==> config.mk <==
export PLATFORM = asap7
export DESIGN_NAME = v_upd_issue
export DESIGN_NICKNAME = d
export VERILOG_FILES = /design/src/rtl/v_pkg.sv /design/src/rtl/v_upd_issue_fifo.sv /design/src/rtl/v_upd_issue.sv
export SDC_FILE = /design/constraint.sdc
export NUM_CORES = 1
export LEC_CHECK = 0
export BUFFER_PORTS_ARGS = -buffer_cell BUFx2_ASAP7_75t_R
export CAP_MARGIN = 20
export CORE_MARGIN = 0.75
export CORE_UTILIZATION = 40
export CORNER = BC
export DETAILED_ROUTE_END_ITERATION = 12
export GPL_ROUTABILITY_DRIVEN = 0
export GPL_TIMING_DRIVEN = 0
export MAX_ROUTING_LAYER = M5
export PLACE_DENSITY = 0.59
export SLEW_MARGIN = 20
export SYNTH_ARGS = -nofsm -noshare
export SYNTH_HDL_FRONTEND = slang
export SYNTH_SLANG_ARGS = --single-unit
export TNS_END_PERCENT = 100
==> constraint.sdc <==
# times in ps, capacitances in fF
create_clock -name clk -period 190 [get_ports clk]
set_input_delay 9.5 -clock clk [delete_from_list [all_inputs] [get_ports clk]]
set_output_delay 9.5 -clock clk [all_outputs]
set_load 0.5 [all_outputs]
==> src/rtl/v_pkg.sv <==
// rtl/v_pkg.sv - shared payload types for the list update bus
// Purpose: field types of an update command and the packed command record
//          used for FIFO storage and the update bus output register.
// Ports:   none (package).
package v_pkg;

    typedef logic [7:0]  id_t;
    typedef logic [1:0]  cmd_t;
    typedef logic [15:0] key_t;
    typedef logic [7:0]  size_t;

    typedef struct packed {
        id_t   prod_id;
        cmd_t  cmd;
        key_t  key;
        size_t size;
    } upd_t;

endpackage

==> src/rtl/v_upd_issue_fifo.sv <==
// rtl/v_upd_issue_fifo.sv - circular command buffer with occupancy counter
// Purpose: DEPTH-entry FIFO holding payloads of type T.
// Ports:
//   clk, arst_n   clock, asynchronous active-low reset
//   push, wdata   write wdata at the tail (caller guarantees not full)
//   pop, rdata    rdata is the head; pop advances it (caller guarantees not empty)
//   level         registered occupancy, 0..DEPTH
//   empty, full   decoded from level
module v_upd_issue_fifo #(
    parameter int  DEPTH = 4,
    parameter type T     = logic
) (
    input  logic                       clk,
    input  logic                       arst_n,
    input  logic                       push,
    input  T                           wdata,
    input  logic                       pop,
    output T                           rdata,
    output logic [$clog2(DEPTH+1)-1:0] level,
    output logic                       empty,
    output logic                       full
);

    localparam int AW = $clog2(DEPTH);
    localparam int LW = $clog2(DEPTH+1);

    T                mem [DEPTH];
    logic [AW-1:0]   wptr;
    logic [AW-1:0]   rptr;
    logic [LW-1:0]   level_q;

    // DEPTH is a power of two, so the pointers wrap without compare logic.
    always_ff @(posedge clk or negedge arst_n) begin
        if (!arst_n) begin
            wptr    <= '0;
            rptr    <= '0;
            level_q <= '0;
        end else begin
            if (push) wptr <= wptr + AW'(1);
            if (pop)  rptr <= rptr + AW'(1);
            case ({push, pop})
                2'b10:   level_q <= level_q + LW'(1);
                2'b01:   level_q <= level_q - LW'(1);
                default: level_q <= level_q;
            endcase
        end
    end

    // Storage is not reset; entries are only read once written.
    always_ff @(posedge clk) begin
        if (push) mem[wptr] <= wdata;
    end

    assign rdata = mem[rptr];
    assign level = level_q;
    assign empty = (level_q == '0);
    assign full  = (level_q == LW'(DEPTH));

endmodule

==> src/rtl/v_upd_issue.sv <==
// rtl/v_upd_issue.sv - update bus issue stage with FIFO, bypass and hazard stall
// Purpose: accepts host update commands, buffers them, and issues at most one
//          per cycle onto the registered update bus in acceptance order.
// Configuration: V_UPD_ISSUE_HAZARD_STALL_EN enables same-product stalling
//          against the update bus register and pipeline stages S1..S4.
// Ports:
//   clk, arst_n               clock, asynchronous active-low reset
//   i_cmd_* / o_cmd_rdy       host command handshake and payload
//   o_upd_*_r                 registered update bus
//   i_sN_upd_vld_r/prod_id_r  update pipeline stage status, N=1..4
//   o_level_r                 FIFO occupancy
//   o_busy                    FIFO non-empty or update bus valid
module v_upd_issue
    import v_pkg::*;
#(
    parameter int DEPTH = 4
) (
    input  logic                       clk,
    input  logic                       arst_n,
    input  logic                       i_cmd_vld,
    output logic                       o_cmd_rdy,
    input  id_t                        i_cmd_prod_id,
    input  cmd_t                       i_cmd_cmd,
    input  key_t                       i_cmd_key,
    input  size_t                      i_cmd_size,
    output logic                       o_upd_vld_r,
    output id_t                        o_upd_prod_id_r,
    output cmd_t                       o_upd_cmd_r,
    output key_t                       o_upd_key_r,
    output size_t                      o_upd_size_r,
    input  logic                       i_s1_upd_vld_r,
    input  id_t                        i_s1_upd_prod_id_r,
    input  logic                       i_s2_upd_vld_r,
    input  id_t                        i_s2_upd_prod_id_r,
    input  logic                       i_s3_upd_vld_r,
    input  id_t                        i_s3_upd_prod_id_r,
    input  logic                       i_s4_upd_vld_r,
    input  id_t                        i_s4_upd_prod_id_r,
    output logic [$clog2(DEPTH+1)-1:0] o_level_r,
    output logic                       o_busy
);

    upd_t in_cmd;
    upd_t head;
    upd_t cand;
    upd_t upd_r;
    logic fifo_empty;
    logic fifo_full;
    logic accept;
    logic cand_vld;
    logic stall;
    logic issue;
    logic push;
    logic pop;

    assign in_cmd = '{prod_id: i_cmd_prod_id, cmd: i_cmd_cmd,
                      key: i_cmd_key, size: i_cmd_size};

    // Ready comes from the level flop only; full blocks acceptance even
    // in a cycle that pops.
    assign o_cmd_rdy = !fifo_full;
    assign accept    = i_cmd_vld && o_cmd_rdy;

    // The head always has priority; the incoming command bypasses only
    // when nothing is buffered, which preserves acceptance order.
    assign cand_vld = !fifo_empty || accept;
    assign cand     = fifo_empty ? in_cmd : head;
    assign issue    = cand_vld && !stall;
    assign pop      = issue && !fifo_empty;
    // A bypassed command is not stored; a stalled bypass falls back to a push.
    assign push     = accept && !(fifo_empty && issue);

`ifdef V_UPD_ISSUE_HAZARD_STALL_EN
    assign stall = (o_upd_vld_r    && (upd_r.prod_id      == cand.prod_id)) ||
                   (i_s1_upd_vld_r && (i_s1_upd_prod_id_r == cand.prod_id)) ||
                   (i_s2_upd_vld_r && (i_s2_upd_prod_id_r == cand.prod_id)) ||
                   (i_s3_upd_vld_r && (i_s3_upd_prod_id_r == cand.prod_id)) ||
                   (i_s4_upd_vld_r && (i_s4_upd_prod_id_r == cand.prod_id));
`else
    assign stall = 1'b0;

    // Stage status is only consumed by the hazard check.
    logic unused_stage_status;
    assign unused_stage_status = ^{i_s1_upd_vld_r, i_s1_upd_prod_id_r,
                                   i_s2_upd_vld_r, i_s2_upd_prod_id_r,
                                   i_s3_upd_vld_r, i_s3_upd_prod_id_r,
                                   i_s4_upd_vld_r, i_s4_upd_prod_id_r};
`endif

    v_upd_issue_fifo #(
        .DEPTH (DEPTH),
        .T     (upd_t)
    ) u_fifo (
        .clk    (clk),
        .arst_n (arst_n),
        .push   (push),
        .wdata  (in_cmd),
        .pop    (pop),
        .rdata  (head),
        .level  (o_level_r),
        .empty  (fifo_empty),
        .full   (fifo_full)
    );

    always_ff @(posedge clk or negedge arst_n) begin
        if (!arst_n) begin
            o_upd_vld_r <= 1'b0;
        end else begin
            o_upd_vld_r <= issue;
        end
    end

    // Payload holds while idle; only valid qualifies it.
    always_ff @(posedge clk) begin
        if (issue) upd_r <= cand;
    end

    assign o_upd_prod_id_r = upd_r.prod_id;
    assign o_upd_cmd_r     = upd_r.cmd;
    assign o_upd_key_r     = upd_r.key;
    assign o_upd_size_r    = upd_r.size;
    assign o_busy          = !fifo_empty || o_upd_vld_r;

endmodule

==> asap7_excerpts/config.mk <==
# From asap7/config.mk (excerpt)
# A value set with ?= is a default, which the design's own settings replace.
export DONT_USE_CELLS          = *x1p*_ASAP7* *xp*_ASAP7*
export DONT_USE_CELLS          += SDF* ICG*
export MIN_ROUTING_LAYER       ?= M2
export MIN_CLK_ROUTING_LAYER   ?= M4
export MAX_ROUTING_LAYER       ?= M7
==> asap7_excerpts/tech.lef <==
# From asap7/lef/asap7_tech_1x_201209.lef (excerpt)
LAYER M1
  TYPE ROUTING ;
  DIRECTION VERTICAL ;
  PITCH 0.036 ;
  WIDTH 0.018 ;
END M1
LAYER M2
  TYPE ROUTING ;
  DIRECTION HORIZONTAL ;
  WIDTH 0.018 ;
  PITCH 0.045 0.036 ;
END M2
LAYER M3
  TYPE ROUTING ;
  DIRECTION VERTICAL ;
  PITCH 0.036 ;
  WIDTH 0.018 ;
END M3
LAYER M4
  TYPE ROUTING ;
  DIRECTION HORIZONTAL ;
  PITCH 0.048 ;
  WIDTH 0.024 ;
END M4
LAYER M5
  TYPE ROUTING ;
  DIRECTION VERTICAL ;
  PITCH 0.048 ;
  WIDTH 0.024 ;
END M5
LAYER M6
  TYPE ROUTING ;
  DIRECTION HORIZONTAL ;
  PITCH 0.064 ;
  WIDTH 0.032 ;
END M6
LAYER M7
  TYPE ROUTING ;
  DIRECTION VERTICAL ;
  PITCH 0.064 ;
  WIDTH 0.032 ;
  TYPE ROUTING ;
  DIRECTION VERTICAL ;
END M7
# From asap7/lef/asap7sc7p5t_28_R_1x_220121a.lef (excerpt)
SITE asap7sc7p5t
  CLASS CORE ;
  SIZE 0.054 BY 0.270 ;
END asap7sc7p5t
==> asap7_excerpts/setRC.tcl <==
# From asap7/setRC.tcl (excerpt)
# kohm/um and fF/um, for estimates until the routed wires are extracted.
set_layer_rc -layer M2 -resistance 4.62311E-02 -capacitance 1.84542E-01
set_layer_rc -layer M3 -resistance 3.63251E-02 -capacitance 1.53955E-01
set_layer_rc -layer M4 -resistance 2.03083E-02 -capacitance 1.89434E-01
set_layer_rc -layer M5 -resistance 1.93005E-02 -capacitance 1.71593E-01
set_layer_rc -layer M6 -resistance 1.18619E-02 -capacitance 1.76146E-01
set_layer_rc -layer M7 -resistance 1.25311E-02 -capacitance 1.47030E-01
set_wire_rc -signal -resistance 3.23151E-02 -capacitance 1.73323E-01
set_wire_rc -clock -resistance 5.13971E-02 -capacitance 1.44549E-01
==> asap7_excerpts/cells.lib <==
/* An excerpt, not the whole library; the values are those that the flow read. It holds, for a
   selection of cell families, the type with the most total area after synthesis (run 1). It also
   covers part of the worst setup path after synthesis (run 1). Some of that path's arcs have their
   delay table, with only the index points near the path's slews and loads. All files have the units
   and conditions of the first. Everything else is left out. */
/* asap7/lib/NLDM/asap7sc7p5t_AO_RVT_FF_nldm_211120.lib.gz */
library (asap7sc7p5t_AO_RVT_FF_nldm_211120) {
  delay_model : table_lookup;
  capacitive_load_unit (1,ff);
  leakage_power_unit : "1pW";
  time_unit : "1ps";
  voltage_unit : "1V";
  input_threshold_pct_fall : 50;
  input_threshold_pct_rise : 50;
  nom_temperature : 0;
  nom_voltage : 0.77;
  output_threshold_pct_fall : 50;
  output_threshold_pct_rise : 50;
  slew_lower_threshold_pct_fall : 10;
  slew_lower_threshold_pct_rise : 10;
  slew_upper_threshold_pct_fall : 90;
  slew_upper_threshold_pct_rise : 90;
  operating_conditions (PVT_0P77V_0C) {
    process : 1;
    temperature : 0;
    voltage : 0.77;
  }
  lu_table_template (delay_template_7x7_x1) {
    variable_1 : input_net_transition;
    variable_2 : total_output_net_capacitance;
  }
  cell (AO21x1_ASAP7_75t_R) {
    area : 0.08748;
    leakage_power () {
      value : 82.0151;
    }
    pin (Y) {
      direction : output;
      function : "(A1 * A2) + (B)";
    }
    pin (A1) {
      direction : input;
      capacitance : 0.620008;
    }
    pin (A2) {
      direction : input;
      capacitance : 0.634173;
    }
    pin (B) {
      direction : input;
      capacitance : 0.634463;
    }
  }
  cell (AO21x2_ASAP7_75t_R) {
    area : 0.10206;
    pin (Y) {
      direction : output;
      function : "(A1 * A2) + (B)";
      timing () {
        related_pin : "A2";
        timing_sense : positive_unate;
        timing_type : combinational;
        cell_rise (delay_template_7x7_x1) {
          index_1 ("5, 10, 20");
          index_2 ("1.44, 2.88, 5.76");
          values ( \
            "15.0702, 17.6039, 21.9583", \
            "16.5757, 19.0694, 23.4483", \
            "19.1779, 21.6981, 26.057" \
          );
        }
      }
    }
    pin (A1) {
      direction : input;
      capacitance : 0.619635;
    }
    pin (A2) {
      direction : input;
      capacitance : 0.635558;
    }
    pin (B) {
      direction : input;
      capacitance : 0.635811;
    }
  }
}
/* asap7/lib/NLDM/asap7sc7p5t_INVBUF_RVT_FF_nldm_220122.lib.gz */
library (asap7sc7p5t_INVBUF_RVT_FF_nldm_211120) {
  lu_table_template (delay_template_7x7_x1) {
    variable_1 : input_net_transition;
    variable_2 : total_output_net_capacitance;
  }
  cell (BUFx12f_ASAP7_75t_R) {
    area : 0.26244;
    pin (Y) {
      direction : output;
      function : "A";
      timing () {
        related_pin : "A";
        timing_sense : positive_unate;
        timing_type : combinational;
        cell_rise (delay_template_7x7_x1) {
          index_1 ("10, 20");
          index_2 ("5.76, 11.52, 23.04");
          values ( \
            "13.2901, 15.1454, 18.3575", \
            "15.7783, 17.655, 20.8807" \
          );
        }
      }
    }
    pin (A) {
      direction : input;
      capacitance : 2.60175;
    }
  }
  cell (BUFx6f_ASAP7_75t_R) {
    area : 0.1458;
    pin (Y) {
      direction : output;
      function : "A";
      timing () {
        related_pin : "A";
        timing_sense : positive_unate;
        timing_type : combinational;
        cell_rise (delay_template_7x7_x1) {
          index_1 ("10, 20");
          index_2 ("5.76, 11.52");
          values ( \
            "14.4453, 17.3573", \
            "17.0001, 19.9247" \
          );
        }
      }
    }
    pin (A) {
      direction : input;
      capacitance : 1.33316;
    }
  }
}
/* asap7/lib/NLDM/asap7sc7p5t_SIMPLE_RVT_FF_nldm_211120.lib.gz */
library (asap7sc7p5t_SIMPLE_RVT_FF_nldm_250407) {
  lu_table_template (delay_template_7x7) {
    variable_1 : input_net_transition;
    variable_2 : total_output_net_capacitance;
  }
  cell (AND4x1_ASAP7_75t_R) {
    area : 0.10206;
    pin (Y) {
      direction : output;
      function : "(A * B * C * D)";
      timing () {
        related_pin : "D";
        timing_sense : positive_unate;
        timing_type : combinational;
        cell_rise (delay_template_7x7) {
          index_1 ("20, 40");
          index_2 ("0.72, 1.44");
          values ( \
            "23.1777, 26.0617", \
            "24.6138, 27.5692" \
          );
        }
      }
    }
    pin (A) {
      direction : input;
      capacitance : 0.65759;
    }
    pin (B) {
      direction : input;
      capacitance : 0.613859;
    }
    pin (C) {
      direction : input;
      capacitance : 0.612111;
    }
    pin (D) {
      direction : input;
      capacitance : 0.630056;
    }
  }
  cell (NAND2x2_ASAP7_75t_R) {
    area : 0.1458;
    pin (Y) {
      direction : output;
      function : "(!A) + (!B)";
      timing () {
        related_pin : "A";
        timing_sense : negative_unate;
        timing_type : combinational;
        cell_rise (delay_template_7x7) {
          index_1 ("20, 40, 80");
          index_2 ("2.88, 5.76, 11.52");
          values ( \
            "14.6549, 18.7669, 26.515", \
            "19.5022, 24.8643, 33.517", \
            "26.5498, 33.5988, 44.9362" \
          );
        }
      }
    }
    pin (A) {
      direction : input;
      capacitance : 2.09909;
    }
    pin (B) {
      direction : input;
      capacitance : 2.22176;
    }
  }
  cell (NOR2x1_ASAP7_75t_R) {
    area : 0.08748;
    cell_leakage_power : 45.8729;
    leakage_power () {
      value : 45.8729;
    }
    pin (Y) {
      direction : output;
      function : "(!A * !B)";
    }
    pin (A) {
      direction : input;
      capacitance : 1.08944;
    }
    pin (B) {
      direction : input;
      capacitance : 1.10419;
    }
  }
}
/* asap7/lib/NLDM/asap7sc7p5t_SEQ_RVT_FF_nldm_220123.lib */
library (asap7sc7p5t_SEQ_RVT_FF_nldm_220123) {
  lu_table_template (delay_template_7x7) {
    variable_1 : input_net_transition;
    variable_2 : total_output_net_capacitance;
  }
  cell (DFFASRHQNx1_ASAP7_75t_R) {
    area : 0.37908;
    pin (QN) {
      direction : output;
      function : "IQN";
      timing () {
        related_pin : "CLK";
        timing_sense : non_unate;
        timing_type : rising_edge;
        cell_fall (delay_template_7x7) {
          index_1 ("5, 10");
          index_2 ("2.88, 5.76");
          values ( \
            "46.7566, 56.3899", \
            "48.2945, 57.9249" \
          );
        }
      }
    }
    pin (CLK) {
      direction : input;
      capacitance : 0.503152;
    }
    pin (D) {
      direction : input;
      capacitance : 0.623429;
    }
    pin (RESETN) {
      direction : input;
      capacitance : 0.802909;
    }
    pin (SETN) {
      direction : input;
      capacitance : 1.16446;
    }
    ff (IQN,IQNN) {
      clear : "!SETN";
      clocked_on : "CLK";
      next_state : "!D";
      preset : "!RESETN";
    }
  }
  cell (DFFHQNx1_ASAP7_75t_R) {
    area : 0.2916;
    leakage_power () {
      value : 150.698;
    }
    pin (QN) {
      direction : output;
      function : "IQN";
    }
    pin (CLK) {
      direction : input;
      capacitance : 0.52201;
    }
    pin (D) {
      direction : input;
      capacitance : 0.62135;
    }
    ff (IQN,IQNN) {
      clocked_on : "CLK";
      next_state : "!D";
    }
  }
}
# The excerpt's cells in the synthesized netlist (run 1)
[synth_cell_usage]
columns = ["cell_type", "n", "area_um2"]
rows = [
  ["DFFHQNx1", 170, 49.572],
  ["NOR2x1", 140, 12.247],
  ["AO21x1", 96, 8.398],
  ["AO21x2", 80, 8.165],
  ["BUFx12f", 12, 3.149],
  ["DFFASRHQNx1", 8, 3.033],
  ["BUFx6f", 17, 2.479],
  ["AND4x1", 4, 0.408],
  ["NAND2x2", 1, 0.146],
  ["types not in the excerpt (12)", 398, 32.266],
  ["total", 926, 119.862],
]

# Cell delays on the worst setup path before layout (run 1)
# Ideal clock, no wire load.
[synth_path_start]
path_type = "register to register"
launch_clk_at_ps = 0.0
[synth_arcs]
columns = ["cell_type", "pins", "edge_in_out", "input_transition_ps", "fanout", "load_fF", "cell_delay_ps", "out_arrival_ps"]
rows = [
  ["DFFASRHQNx1", "CLK to QN", "rise to fall", 0.0, 6, 4.93, 52.1, 52.1],
  ["NAND2x2", "A to Y", "fall to rise", 36.5, 6, 3.74, 20.2, 72.3],
  ["AND4x1", "D to Y", "rise to rise", 22.9, 1, 1.33, 25.8, 98.1],
  ["BUFx6f", "A to Y", "rise to rise", 14.4, 5, 7.29, 16.3, 114.5],
  ["BUFx12f", "A to Y", "rise to rise", 10.8, 10, 14.04, 16.1, 130.5],
  ["BUFx12f", "A to Y", "rise to rise", 11.9, 10, 6.35, 14.0, 144.5],
  ["AO21x2", "A2 to Y", "rise to rise", 7.5, 1, 0.62, 14.4, 158.8],
]
[synth_capture]
arrival_ps = 158.8
t_required_ps = 175.0
path_slack_ps = 16.1

==> reports/results.ini, run 1 <==
[routing]
wl_m2_um = 1240
drtIter0Drc = 190
dr_wl_m4_um = 158
drt-vias-per-instance = 6.48
vias = 8556
wl_per_cell_um = 2.12
dr.max_layer_used = M5
wl_m3_um = 1350
drcViolationCount = 0
ant_nets = 0
dr.pass1.iters = 4
drt-total-wl_um = 2800

[setup_path]
worstPathArrival_ps = 181
path_class = reg -> out
cp_common_cell = BUFx6f
crit_chain = BUFx6f > AND3x4 > BUFx6f > NAND2x2 > BUFx3
r2r_end = u_fifo.mem[0][23]
crit_start = u_fifo.level[1]
critPathCaptureType = output pin
r2r_start = u_fifo.level[0]
critPathSlowestCell = DFFASRHQNx1
crit_path_start_kind = flip-flop
crit_path_max_incr_delay_ps = 43
ff2ff_path_depth = 7
required_ps = 181
critPathMaxFanout = 5
r2r_slack_ps = 6
timing.critical_path.to = o_busy

[power_and_ir_drop]
peakVddDrop_uv = 10500
power.density_mw_per_mm2 = 42300
leakage_nw = 95.2

[cts]
clk_latency_ps = 66
cts_buffers = 17
cts_tree = built
clk_path_buf_depth = 2
cts.sinks = 178
cts.reportedPaths.clkPinSlew_ps = 15
h-tree-depth = 4
clock_tree.root_cell = BUFx4

[timing]
hold_violations = 0
slew_headroom = 0.830
grt_setup_unrepaired = true
period_needed_ps = 190
fin_ws_ps = -0.224
fin_skew_ps = 7.19
layout_worst_path_cycle_share = 1.00
finalMaxSlewViolations = 0
fmax_mhz = 5260
worst_pin_slew_ps = 54.6
setup_viol = 1

[finish]
final_cells = 1321
drive_above_1_share = 0.464
area_delta_synth_final_pct = 23.5
antennaDiodeCount = 0
finalNetCount = 1255

[synth]
ys_warn_count = 1
synthCells = 926
synth_area_um2 = 120
synth-seq-cells = 178
yosysTopAreaCell = DFFHQNx1
syn_area_per_cell_um2 = 0.129
ys_seq_area_frac = 0.439
synth.distinct_cells = 21
synth_top_cell_area_share = 0.414
yosys-top-cells-area = DFFHQNx1 41%, NOR2x1 10%, AO21x1 7.0%, AO21x2 6.8%, OA211x2 6.7%

[place]
dp.final_hpwl_um = 1800
port_buffers = 76
dp.cells = 1135
dpl_worst_slack_ps = -11.7

[global_routing]
grt_pass1_wl_um = 4210
globalRouteOverflowTotal = 0
grt_max_degree = 17
grt_pass1_vias = 7997
track_usage = 0.124

[worst_hold_path]
holdCritPathClass = in -> reg

[die]
die_h_um = 18.8
core_area_um2 = 294
io_pins = 113
die_w_um = 18.8
rows = 63
start_util = 0.408
dieArea_um2 = 354

[run_status]
violations = negative setup slack
status = finished, violations left

[run]
maxCapViolCount = 0

==> stage by stage <==
step	total power (W)	cell area (um^2)	TNS (ps)	utilization	hold WS [ps]
floorplan	0.00448	120	0	-	-7.40
global placement	0.00474	129	-294	0.440	14.3
detailed placement	0.00475	129	-274	0.440	14.3
CTS	0.00628	146	-10.3	0.497	0.372
global route	0.00646	148	-11.0	0.504	0.286
finish	0.00627	148	-0.224	0.504	1.45
==> layer usage <==
layer	vias to the layer above	track usage
M1	3502	-
M6	0	-
M4	63	0.0179
M3	330	0.194
M7	-	-
M5	0	0.0191
M2	4661	0.230
==> repair_timing <==
action,CTS,global route
cloned,0,4
pin swaps,0,15
endpoints found under the setup margin,38,50
hold buffers,132,6
gates resized for setup,3,11
hold endpoints to repair,178,7
setup buffers,3,10
==> report_power, final <==
group / internal, W / switching, W / leakage, nW
clock: 0.000904 / 0.000575 / 6.14
sequential: 0.00225 / 0.000375 / 25.7
combinational: 0.00127 / 0.000889 / 63.3
total: 0.00443 / 0.00184 / 95.2
==> flip-flops by register name (all words and copies together), names as in the netlist <==
signal	count
u_fifo.mem	136
o_upd_key_r	16
o_upd_prod_id_r	8
o_upd_size_r	8
u_fifo.level	3
o_upd_cmd_r	2
u_fifo.rptr	2
u_fifo.wptr	2
o_upd_vld_r	1
==> cell families (layout without fill, tap and decap cells) <==
kind of cell,after synthesis,after routing,share of synthesized area
buffers and inverters,179,441,0.113
and+or+nand+nor,287,287,0.210
xor gates and xnor gates,3,3,0.00401
other,1,8,0.000365
AOI/OAI and AO/OA,278,278,0.233
DFF,178,178,0.439
==> synthesized netlist by cell type, drive strengths merged <==
cell / n
XNOR2: 2
TIEHI: 1
DFFHQN: 170
INV: 110
OA21: 33
AND2: 34
OR3: 32
AO21: 176
NAND2: 75
BUF: 69
AND4: 4
NOR2: 140
OA211: 69
XOR2: 1
DFFASRHQN: 8
AND3: 2
==> worst min path at each step <==
stage / end / startpoint / slack [ps] / cells past startpoint
3_3_place_gp: o_upd_vld_r / arst_n / 14 / 1
6_report: u_fifo.mem[0][31] / i_cmd_prod_id[5] / 1 / 5
5_1_grt: u_fifo.mem[0][31] / i_cmd_prod_id[5] / 0.3 / 5
4_1_cts: u_fifo.mem[0][2] / i_cmd_size[2] / 0.4 / 5
3_5_place_dp: o_upd_vld_r / arst_n / 14 / 1
2_1_floorplan: o_upd_vld_r / arst_n / -7 / 0
==> cell type report <==
cell class,count,area (um^2)
fill,1569,146
multi-input combinational,568,54.0
timing repair buffer,230,17.1
inverter,110,4.81
tap,126,3.67
tie,8,0.350
clock buffer,27,5.96
buffer,69,8.91
sequential,178,52.6
clock inverter,5,0.700
==> layout by cell type, fill, tap and decap left out <==
cell type and n:
AND2x2 34, DFFHQNx1 170, OA21x2 33, BUFx2 235, CKINVDCx5p33 1, AND3x4 1
NOR2x2 1, TIEHIx1 8, INVx1 110, INVx6 2, AO21x2 80, OA211x2 69
XNOR2x2 2, INVx3 2, AO21x1 96, AND3x1 1, XOR2x2 1, AND4x1 4
NAND2x2 3, BUFx6f 19, BUFx4 5, DFFASRHQNx1 8, BUFx10 16, NAND2x1 72
OR3x1 32, NOR2x1 139, BUFx24 3, BUFx3 29, BUFx4f 3, BUFx12f 12
BUFx12 4
==> worst max-delay path, delay by kind of cell (launching register included) <==
family                 cells  cell delay, ps
buffers and inverters      3              43
flip-flops                 1              43
AND/OR/NAND/NOR            2              27
(Power assumes the default switching activity.)
==> inputs of run 2 (changes only) <==
- CORE_UTILIZATION: 40 -> 31
- PLACE_DENSITY: 0.59 -> 0.49
- SYNTH_HIERARCHICAL: unset -> 1
- SYNTH_MINIMUM_KEEP_SIZE: unset -> 0
==> reports/results.ini, run 2 <==
[run_status]
status = finished, violations left
violations = negative setup slack

[synth]
synth.distinct_cells = 26  ; +24%
ys_seq_area_frac = 0.428  ; -0.0107
synth-seq-cells = 178  ; unchanged
ys_warn_count = 33  ; +32
yosysTopAreaCell = DFFHQNx1
yosys-top-cells-area = DFFHQNx1 40%, NOR2x1 12%, AO21x1 9.6%, AO21x2 5.8%, INVx1 3.9%
synthCells = 940  ; +1.5%
synth_top_cell_area_share = 0.404  ; -0.0101
synth_area_um2 = 123  ; +2.5%
syn_area_per_cell_um2 = 0.131  ; +0.97%
synth_most_common_cell = NOR2x1
synth_flop_cell = DFFHQNx1
synth_common_cells = 172 x NOR2x1, 170 x DFFHQNx1, 135 x AO21x1
synthArstFlopShare = 0.0449  ; unchanged

[setup_path]
r2r_end = u_fifo/mem[3][5]
crit_path_start_kind = flip-flop
path_class = reg -> reg
r2r_start = u_fifo/level[0]
required_ps = 250  ; +69 ps
critPathMaxFanout = 6  ; +1
timing.critical_path.to = u_fifo/mem[3][5]
critPathCaptureType = flip-flop
r2r_slack_ps = -39  ; -45 ps
ff2ff_path_depth = 12  ; +5
worstPathArrival_ps = 289  ; +108 ps
crit_start = u_fifo/level[0]

[timing]
slew_headroom = 0.843  ; +0.0134
worst_pin_slew_ps = 50.3  ; -4.30 ps
fmax_mhz = 4360  ; -17%
whs_ps = 7.79  ; +6.33 ps
fin_ws_ps = -39.3  ; -39.1 ps
fin_skew_ps = 5.70  ; -1.49 ps
grt_setup_unrepaired = true
setup_viol = 155  ; +154
finalMaxSlewViolations = 0  ; unchanged
layout_worst_path_cycle_share = 1.21  ; +0.206
hold_violations = 0  ; unchanged
period_needed_ps = 229  ; +39.1 ps

[cts]
cts_tree = built
clk_path_buf_depth = 2  ; unchanged
h-tree-depth = 4  ; unchanged
cts_buffers = 17  ; unchanged
cts.reportedPaths.clkPinSlew_ps = 14  ; about the same
clk_latency_ps = 66  ; about the same
clock_tree.root_cell = BUFx4
cts.sinks = 178  ; unchanged

[die]
die_w_um = 21.4  ; +14%
io_pins = 113  ; unchanged
dieArea_um2 = 458  ; +30%
core_area_um2 = 392  ; +33%
start_util = 0.314  ; -0.0941
rows = 73  ; +16%
die_h_um = 21.4  ; +14%

[worst_hold_path]
holdCritPathClass = in -> reg

[finish]
final_cells = 1382  ; +4.6%
area_delta_synth_final_pct = 28.6
regMostFlops = u_fifo/mem
drive_above_1_share = 0.448  ; -0.0162
antennaDiodeCount = 0  ; unchanged
largest_reg_flops = 136  ; unchanged
final_cell_mix = 242 x BUFx2, 170 x DFFHQNx1, 147 x NOR2x1
fill_cells = 1989  ; +27%
postLayoutCoreUtil = 0.403  ; -0.101
finalNetCount = 1296  ; +3.3%
final_common_cell = BUFx2

[global_routing]
grt_pass1_wl_um = 4810  ; +14%
grt_max_degree = 17  ; unchanged
globalRouteOverflowTotal = 0  ; unchanged
grt_pass1_vias = 8511  ; +6.4%
track_usage = 0.114  ; -0.00951

[power_and_ir_drop]
p_switching_w = 0.00317  ; +73%
netSwitchingFraction = 0.332  ; +0.0387
leakage_nw = 99.9  ; +5.0%
p_seq_frac = 0.352  ; -0.067
combPwrFrac = 0.509  ; +0.164
p_clk_frac = 0.140  ; -0.096
power.density_mw_per_mm2 = 60600  ; +43%
intPower_w = 0.00639  ; +44%
power_w = 0.00956  ; +53%
peakVddDrop_uv = 12400  ; +18%

[routing]
wl_m3_um = 1600  ; +18%
drcViolationCount = 0  ; unchanged
wl_per_cell_um = 2.40  ; +13%
ant_nets = 0  ; unchanged
dr.pass1.iters = 4  ; unchanged
wl_m2_um = 1520  ; +23%
drt-total-wl_um = 3320  ; +19%
drt-vias-per-instance = 6.68  ; +3.1%
vias = 9227  ; +7.8%
dr_wl_m4_um = 150  ; -5.1%
drtIter0Drc = 204  ; +7.4%

[place]
dp.final_hpwl_um = 2130  ; +18%
dpl_worst_slack_ps = -73.1  ; -61.5 ps
port_buffers = 75  ; -1.3%
dp.cells = 1167  ; +2.8%

[run]
maxCapViolCount = 0  ; unchanged

==> run 2: changes by cell type after synthesis, moves of 32 or more <==
cell     change
AO21x1      +39
NOR2x1      +32
OA211x2     -35
OA21x2      -32
NAND2x1     -39
==> run 2: kinds of logic (layout without fill, tap and decap cells) <==
group	after synthesis	in the layout	synth area share
buffers and inverters	190	480	0.123
XOR/XNOR	7	7	0.00914
other	2	8	0.000712
AND/OR/NAND/NOR	289	289	0.211
flip-flops	178	178	0.428
AO/OA/AOI/OAI	274	274	0.228
==> run 2: routing by layer <==
| layer | global-route usage | share of wire |
|---|---|---|
| M7 | - | 0 |
| M6 | - | 0 |
| M5 | 0.0184 | 0.017 |
| M4 | 0.0185 | 0.045 |
| M3 | 0.176 | 0.48 |
| M2 | 0.214 | 0.46 |
==> run 2: per-stage QoR <==
stage	setup TNS [ps]	instance area (um^2)
detailed placement	-8770	133
floorplan	-5230	123
global placement	-8738	133
finish	-4728	158
global route	-5598	158
CTS	-5224	154
==> run 2: power by group through the flow <==
| stage | combinational (W) | sequential, W | clock, W |
|---|---|---|---|
| floorplan | 0.00367 | 0.00334 | 0 |
| global placement | 0.00433 | 0.00337 | 0 |
| detailed placement | 0.00434 | 0.00337 | 0 |
| CTS | 0.00471 | 0.00334 | 0.00135 |
| global route | 0.00508 | 0.00340 | 0.00139 |
| finish | 0.00486 | 0.00336 | 0.00134 |
==> run 2: what timing repair did <==
item                                   in CTS  in global routing
cloned                                     10                  3
resized for setup                          57                 46
endpoints found under the hold margin     179                  5
setup endpoints to repair                 143                173
setup buffers                              16                 12
hold buffers                              142                  4
pin swaps                                   8                 15
==> run 2: layout make-up <==
cell class	instances	area, um^2	area share
timing repair buffer	261	22.7	0.144
inverter	113	5.15	0.0326
clock buffer	27	5.28	0.0334
multi-input combinational	570	56.6	0.358
tap	146	4.26	0.0270
buffer	74	10.6	0.0671
clock inverter	5	0.394	0.00249
tie	8	0.350	0.00222
sequential	178	52.6	0.333
==> run 2: worst min path at each step <==
| stage | startpoint | cells past startpoint | to | slack (ps) |
|---|---|---|---|---|
| after detailed placement | arst_n | 1 | o_upd_vld_r | 14 |
| after CTS | i_cmd_size[4] | 2 | u_fifo/mem[2][4] | -40 |
| final | i_cmd_vld | 5 | o_upd_vld_r | 8 |
| after floorplan | arst_n | 0 | o_upd_vld_r | -7 |
| after global placement | arst_n | 1 | u_fifo/level[0] | 14 |
| after global routing | i_cmd_vld | 5 | o_upd_vld_r | 4 |
==> run 2: worst max-delay path, cell delays in order (launching register included) <==
cell         delay, ps
DFFASRHQNx1         43
BUFx3               17
AND3x1              13
INVx2                7
BUFx6f              13
AND3x1              19
BUFx6f              15
AND3x1              20
BUFx6f              18
BUFx12f             16
BUFx12f             15
NOR2x2               7
AO21x1              16
==> inputs of run 3 (changes only) <==
- ABC_AREA: unset -> 1
- PLACE_DENSITY: 0.49 -> 0.48
- SYNTH_HIERARCHICAL: 1 -> unset
- SYNTH_MINIMUM_KEEP_SIZE: 0 -> unset
==> reports/results.ini, run 3 <==
[global_routing]
grt-busiest-layer = M2
use_m3 = 0.184  ; +0.00792
grt_pass1_vias = 9282  ; +9.1%
m2_usage = 0.203  ; -0.0112
track_usage = 0.113  ; -0.000870
grt_pass1_wl_um = 5300  ; +10%
globalRouteOverflowTotal = 0  ; unchanged
gr-usage-m4 = 0.0170  ; -0.00147
grt_max_degree = 19  ; +2

[cts]
cts.reportedPaths.clkPinSlew_ps = 21  ; +6 ps
cts_tree = built
cts_buffers = 17  ; unchanged
cts.sinks = 178  ; unchanged
clk_latency_ps = 70  ; +3 ps
clk_path_buf_depth = 2  ; unchanged
clock_tree.root_cell = BUFx4
h-tree-depth = 4  ; unchanged

[die]
die_w_um = 22.6  ; +5.7%
rows = 78  ; +6.8%
start_util = 0.311  ; -0.00235
io_pins = 113  ; unchanged
die_h_um = 22.6  ; +5.7%
core_area_um2 = 445  ; +14%
dieArea_um2 = 512  ; +12%

[routing]
vias = 9932  ; +7.6%
drtIter0Drc = 54  ; -74%
drt-total-wl_um = 3590  ; +8.0%
ant_nets = 0  ; unchanged
dr.pass1.iters = 2  ; -2
drt-vias-per-instance = 6.53  ; -2.1%
wl_per_cell_um = 2.36  ; -1.8%
drcViolationCount = 0  ; unchanged

[setup_path]
r2r_slack_ps = 5  ; +44 ps
required_ps = 181  ; -69 ps
worstPathArrival_ps = 176  ; -113 ps
critPathCaptureType = output pin
r2r_start = u_fifo.level[0]
ff2ff_path_depth = 7  ; -5
crit_path_start_kind = flip-flop
critPathMaxFanout = 3  ; -3
r2r_end = u_fifo.mem[2][16]
path_class = reg -> out

[finish]
largest_reg_flops = 136  ; unchanged
fill_cells = 2303  ; +16%
drive_above_1_share = 0.281  ; -0.167
register_area_um2 = 52.6  ; unchanged
antennaDiodeCount = 0  ; unchanged
final_cell_mix = 340 x OAI21x1, 241 x BUFx2, 210 x INVx1
regMostFlops = u_fifo.mem
area_delta_synth_final_pct = 21.1
finalNetCount = 1424  ; +9.9%
multi_input_area_um2 = 67.8  ; +20%
postLayoutCoreUtil = 0.377  ; -0.0262
final_common_cell = OAI21x1

[worst_hold_path]
hold_end = o_upd_size_r[6]
whs_path_depth = 8  ; +3
holdCritPathClass = in -> reg
min_from = i_cmd_size[6]

[timing]
fmax_mhz = 5390  ; +24%
layout_worst_path_cycle_share = 0.977  ; -0.230
fin_skew_ps = 6.78  ; +1.08 ps
grt_setup_unrepaired = true
final.setup.tns_ps = 0  ; +4728 ps
worst_pin_slew_ps = 65.9  ; +15.6 ps
hold_violations = 0  ; unchanged
finalMaxSlewViolations = 0  ; unchanged
slew_headroom = 0.794  ; -0.0488
period_needed_ps = 186  ; -43.7 ps
setup_viol = 0  ; -100%

[synth]
synth_most_common_cell = OAI21x1
synth_common_cells = 340 x OAI21x1, 211 x INVx1, 170 x DFFHQNx1
ys_warn_count = 1  ; -97%
synth-seq-cells = 178  ; unchanged
synth_flop_cell = DFFHQNx1
synth_area_um2 = 138  ; +13%
ys_seq_area_frac = 0.380  ; -0.0482
yosys-top-cells-area = DFFHQNx1 36%, OAI21x1 29%, AOI21x1 11%, INVx1 6.7%, NAND2x1 4.6%
synth_top_cell_area_share = 0.358  ; -0.0454
synthArstFlopShare = 0.0449  ; unchanged
syn_area_per_cell_um2 = 0.128  ; -1.8%
synth.distinct_cells = 22  ; -15%
synthCells = 1079  ; +15%
yosysTopAreaCell = DFFHQNx1

[place]
dp.final_hpwl_um = 2440  ; +14%
port_buffers = 75  ; unchanged

[power_and_ir_drop]
peakVddDrop_uv = 11100  ; -10%
power.density_mw_per_mm2 = 54700  ; -9.6%
leakage_nw = 90.0  ; -9.9%

[run]
maxCapViolCount = 0  ; unchanged

[run_status]
status = finished clean

## run 3: cell types whose count changed after synthesis, sizes merged, moves of 43 or more
cell	before	now
OAI21	0	340
NAND2	36	79
AO21	205	2
INV	113	219
NOR2	172	40
AOI21	0	136
## run 3: where the power goes
part / internal (W) / switching [W] / total (W)
combinational: 0.00170 / 0.00306 / 0.00476
clock: 0.000700 / 0.000614 / 0.00131
sequential: 0.00267 / 0.000427 / 0.00310
## run 3: routing by layer
layer,vias up,wire length [um],part of all wire
M7,-,0,0
M6,0,0,0
M5,0,72,0.020
M4,81,131,0.036
M3,270,1820,0.51
M2,5614,1560,0.44
M1,3967,-,-
## run 3: worst max-delay path by stage
stage / start / endpoint / slack (ps) / depth (start not counted)
CTS: u_fifo.level[1] / o_busy / -2 / 5
global route: u_fifo.level[0] / o_cmd_rdy / -6 / 5
global placement: u_fifo.level[0] / o_upd_prod_id_r[0] / 0.6 / 6
floorplan: u_fifo.level[0] / o_upd_cmd_r[1] / 19 / 6
detailed placement: u_fifo.level[0] / o_upd_prod_id_r[0] / -0.2 / 6
finish: u_fifo.level[0] / o_cmd_rdy / 4 / 5
## run 3: layout make-up
class	instances	area share
Buffer	75	0.0477
Clock buffer	21	0.0264
Clock inverter	11	0.00887
Inverter	219	0.0584
Multi-Input combinational cell	604	0.405
Sequential cell	178	0.314
Tap cell	156	0.0271
Tie cell	8	0.00209
Timing Repair Buffer	248	0.111
## run 3: what timing repair did
action | CTS | global route
pin swaps | 2 | 6
hold buffers | 146 | 0
gates resized for setup | 9 | 8
setup buffers | 7 | 16
gates cloned | 0 | 4
endpoints found under the setup margin | 2 | 75
hold endpoints to repair | 178 | 0
## run 3: kinds of logic after synthesis
| kind of cell | after synthesis | synth area share |
|---|---|---|
| compound gates | 479 | 0.403 |
| flops | 178 | 0.380 |
| simple gates | 121 | 0.0811 |
| other cells | 1 | 0.000316 |
| xor+xnor | 4 | 0.00463 |
| buf+inv | 296 | 0.131 |
## run 3: stage by stage
stage	std cells	instance area (um^2)	setup WS, ps	power (W)	hold WS (ps)
4_1_cts	1501	166	-1.96	0.00920	1.40
6_report	1520	168	4.44	0.00918	3.37
3_3_place_gp	1317	149	0.632	0.00776	14.0
2_1_floorplan	1086	139	19.2	0.00701	-7.40
5_1_grt	1520	168	-5.58	0.00954	1.61
3_5_place_dp	1317	149	-0.185	0.00779	13.6
## run 3: critical path: stages (launching register included)
cell and delay, ps:
DFFASRHQNx1 49, NAND2x2 18, BUFx6f 17, INVx5 5, NAND2x2 7, BUFx3 12
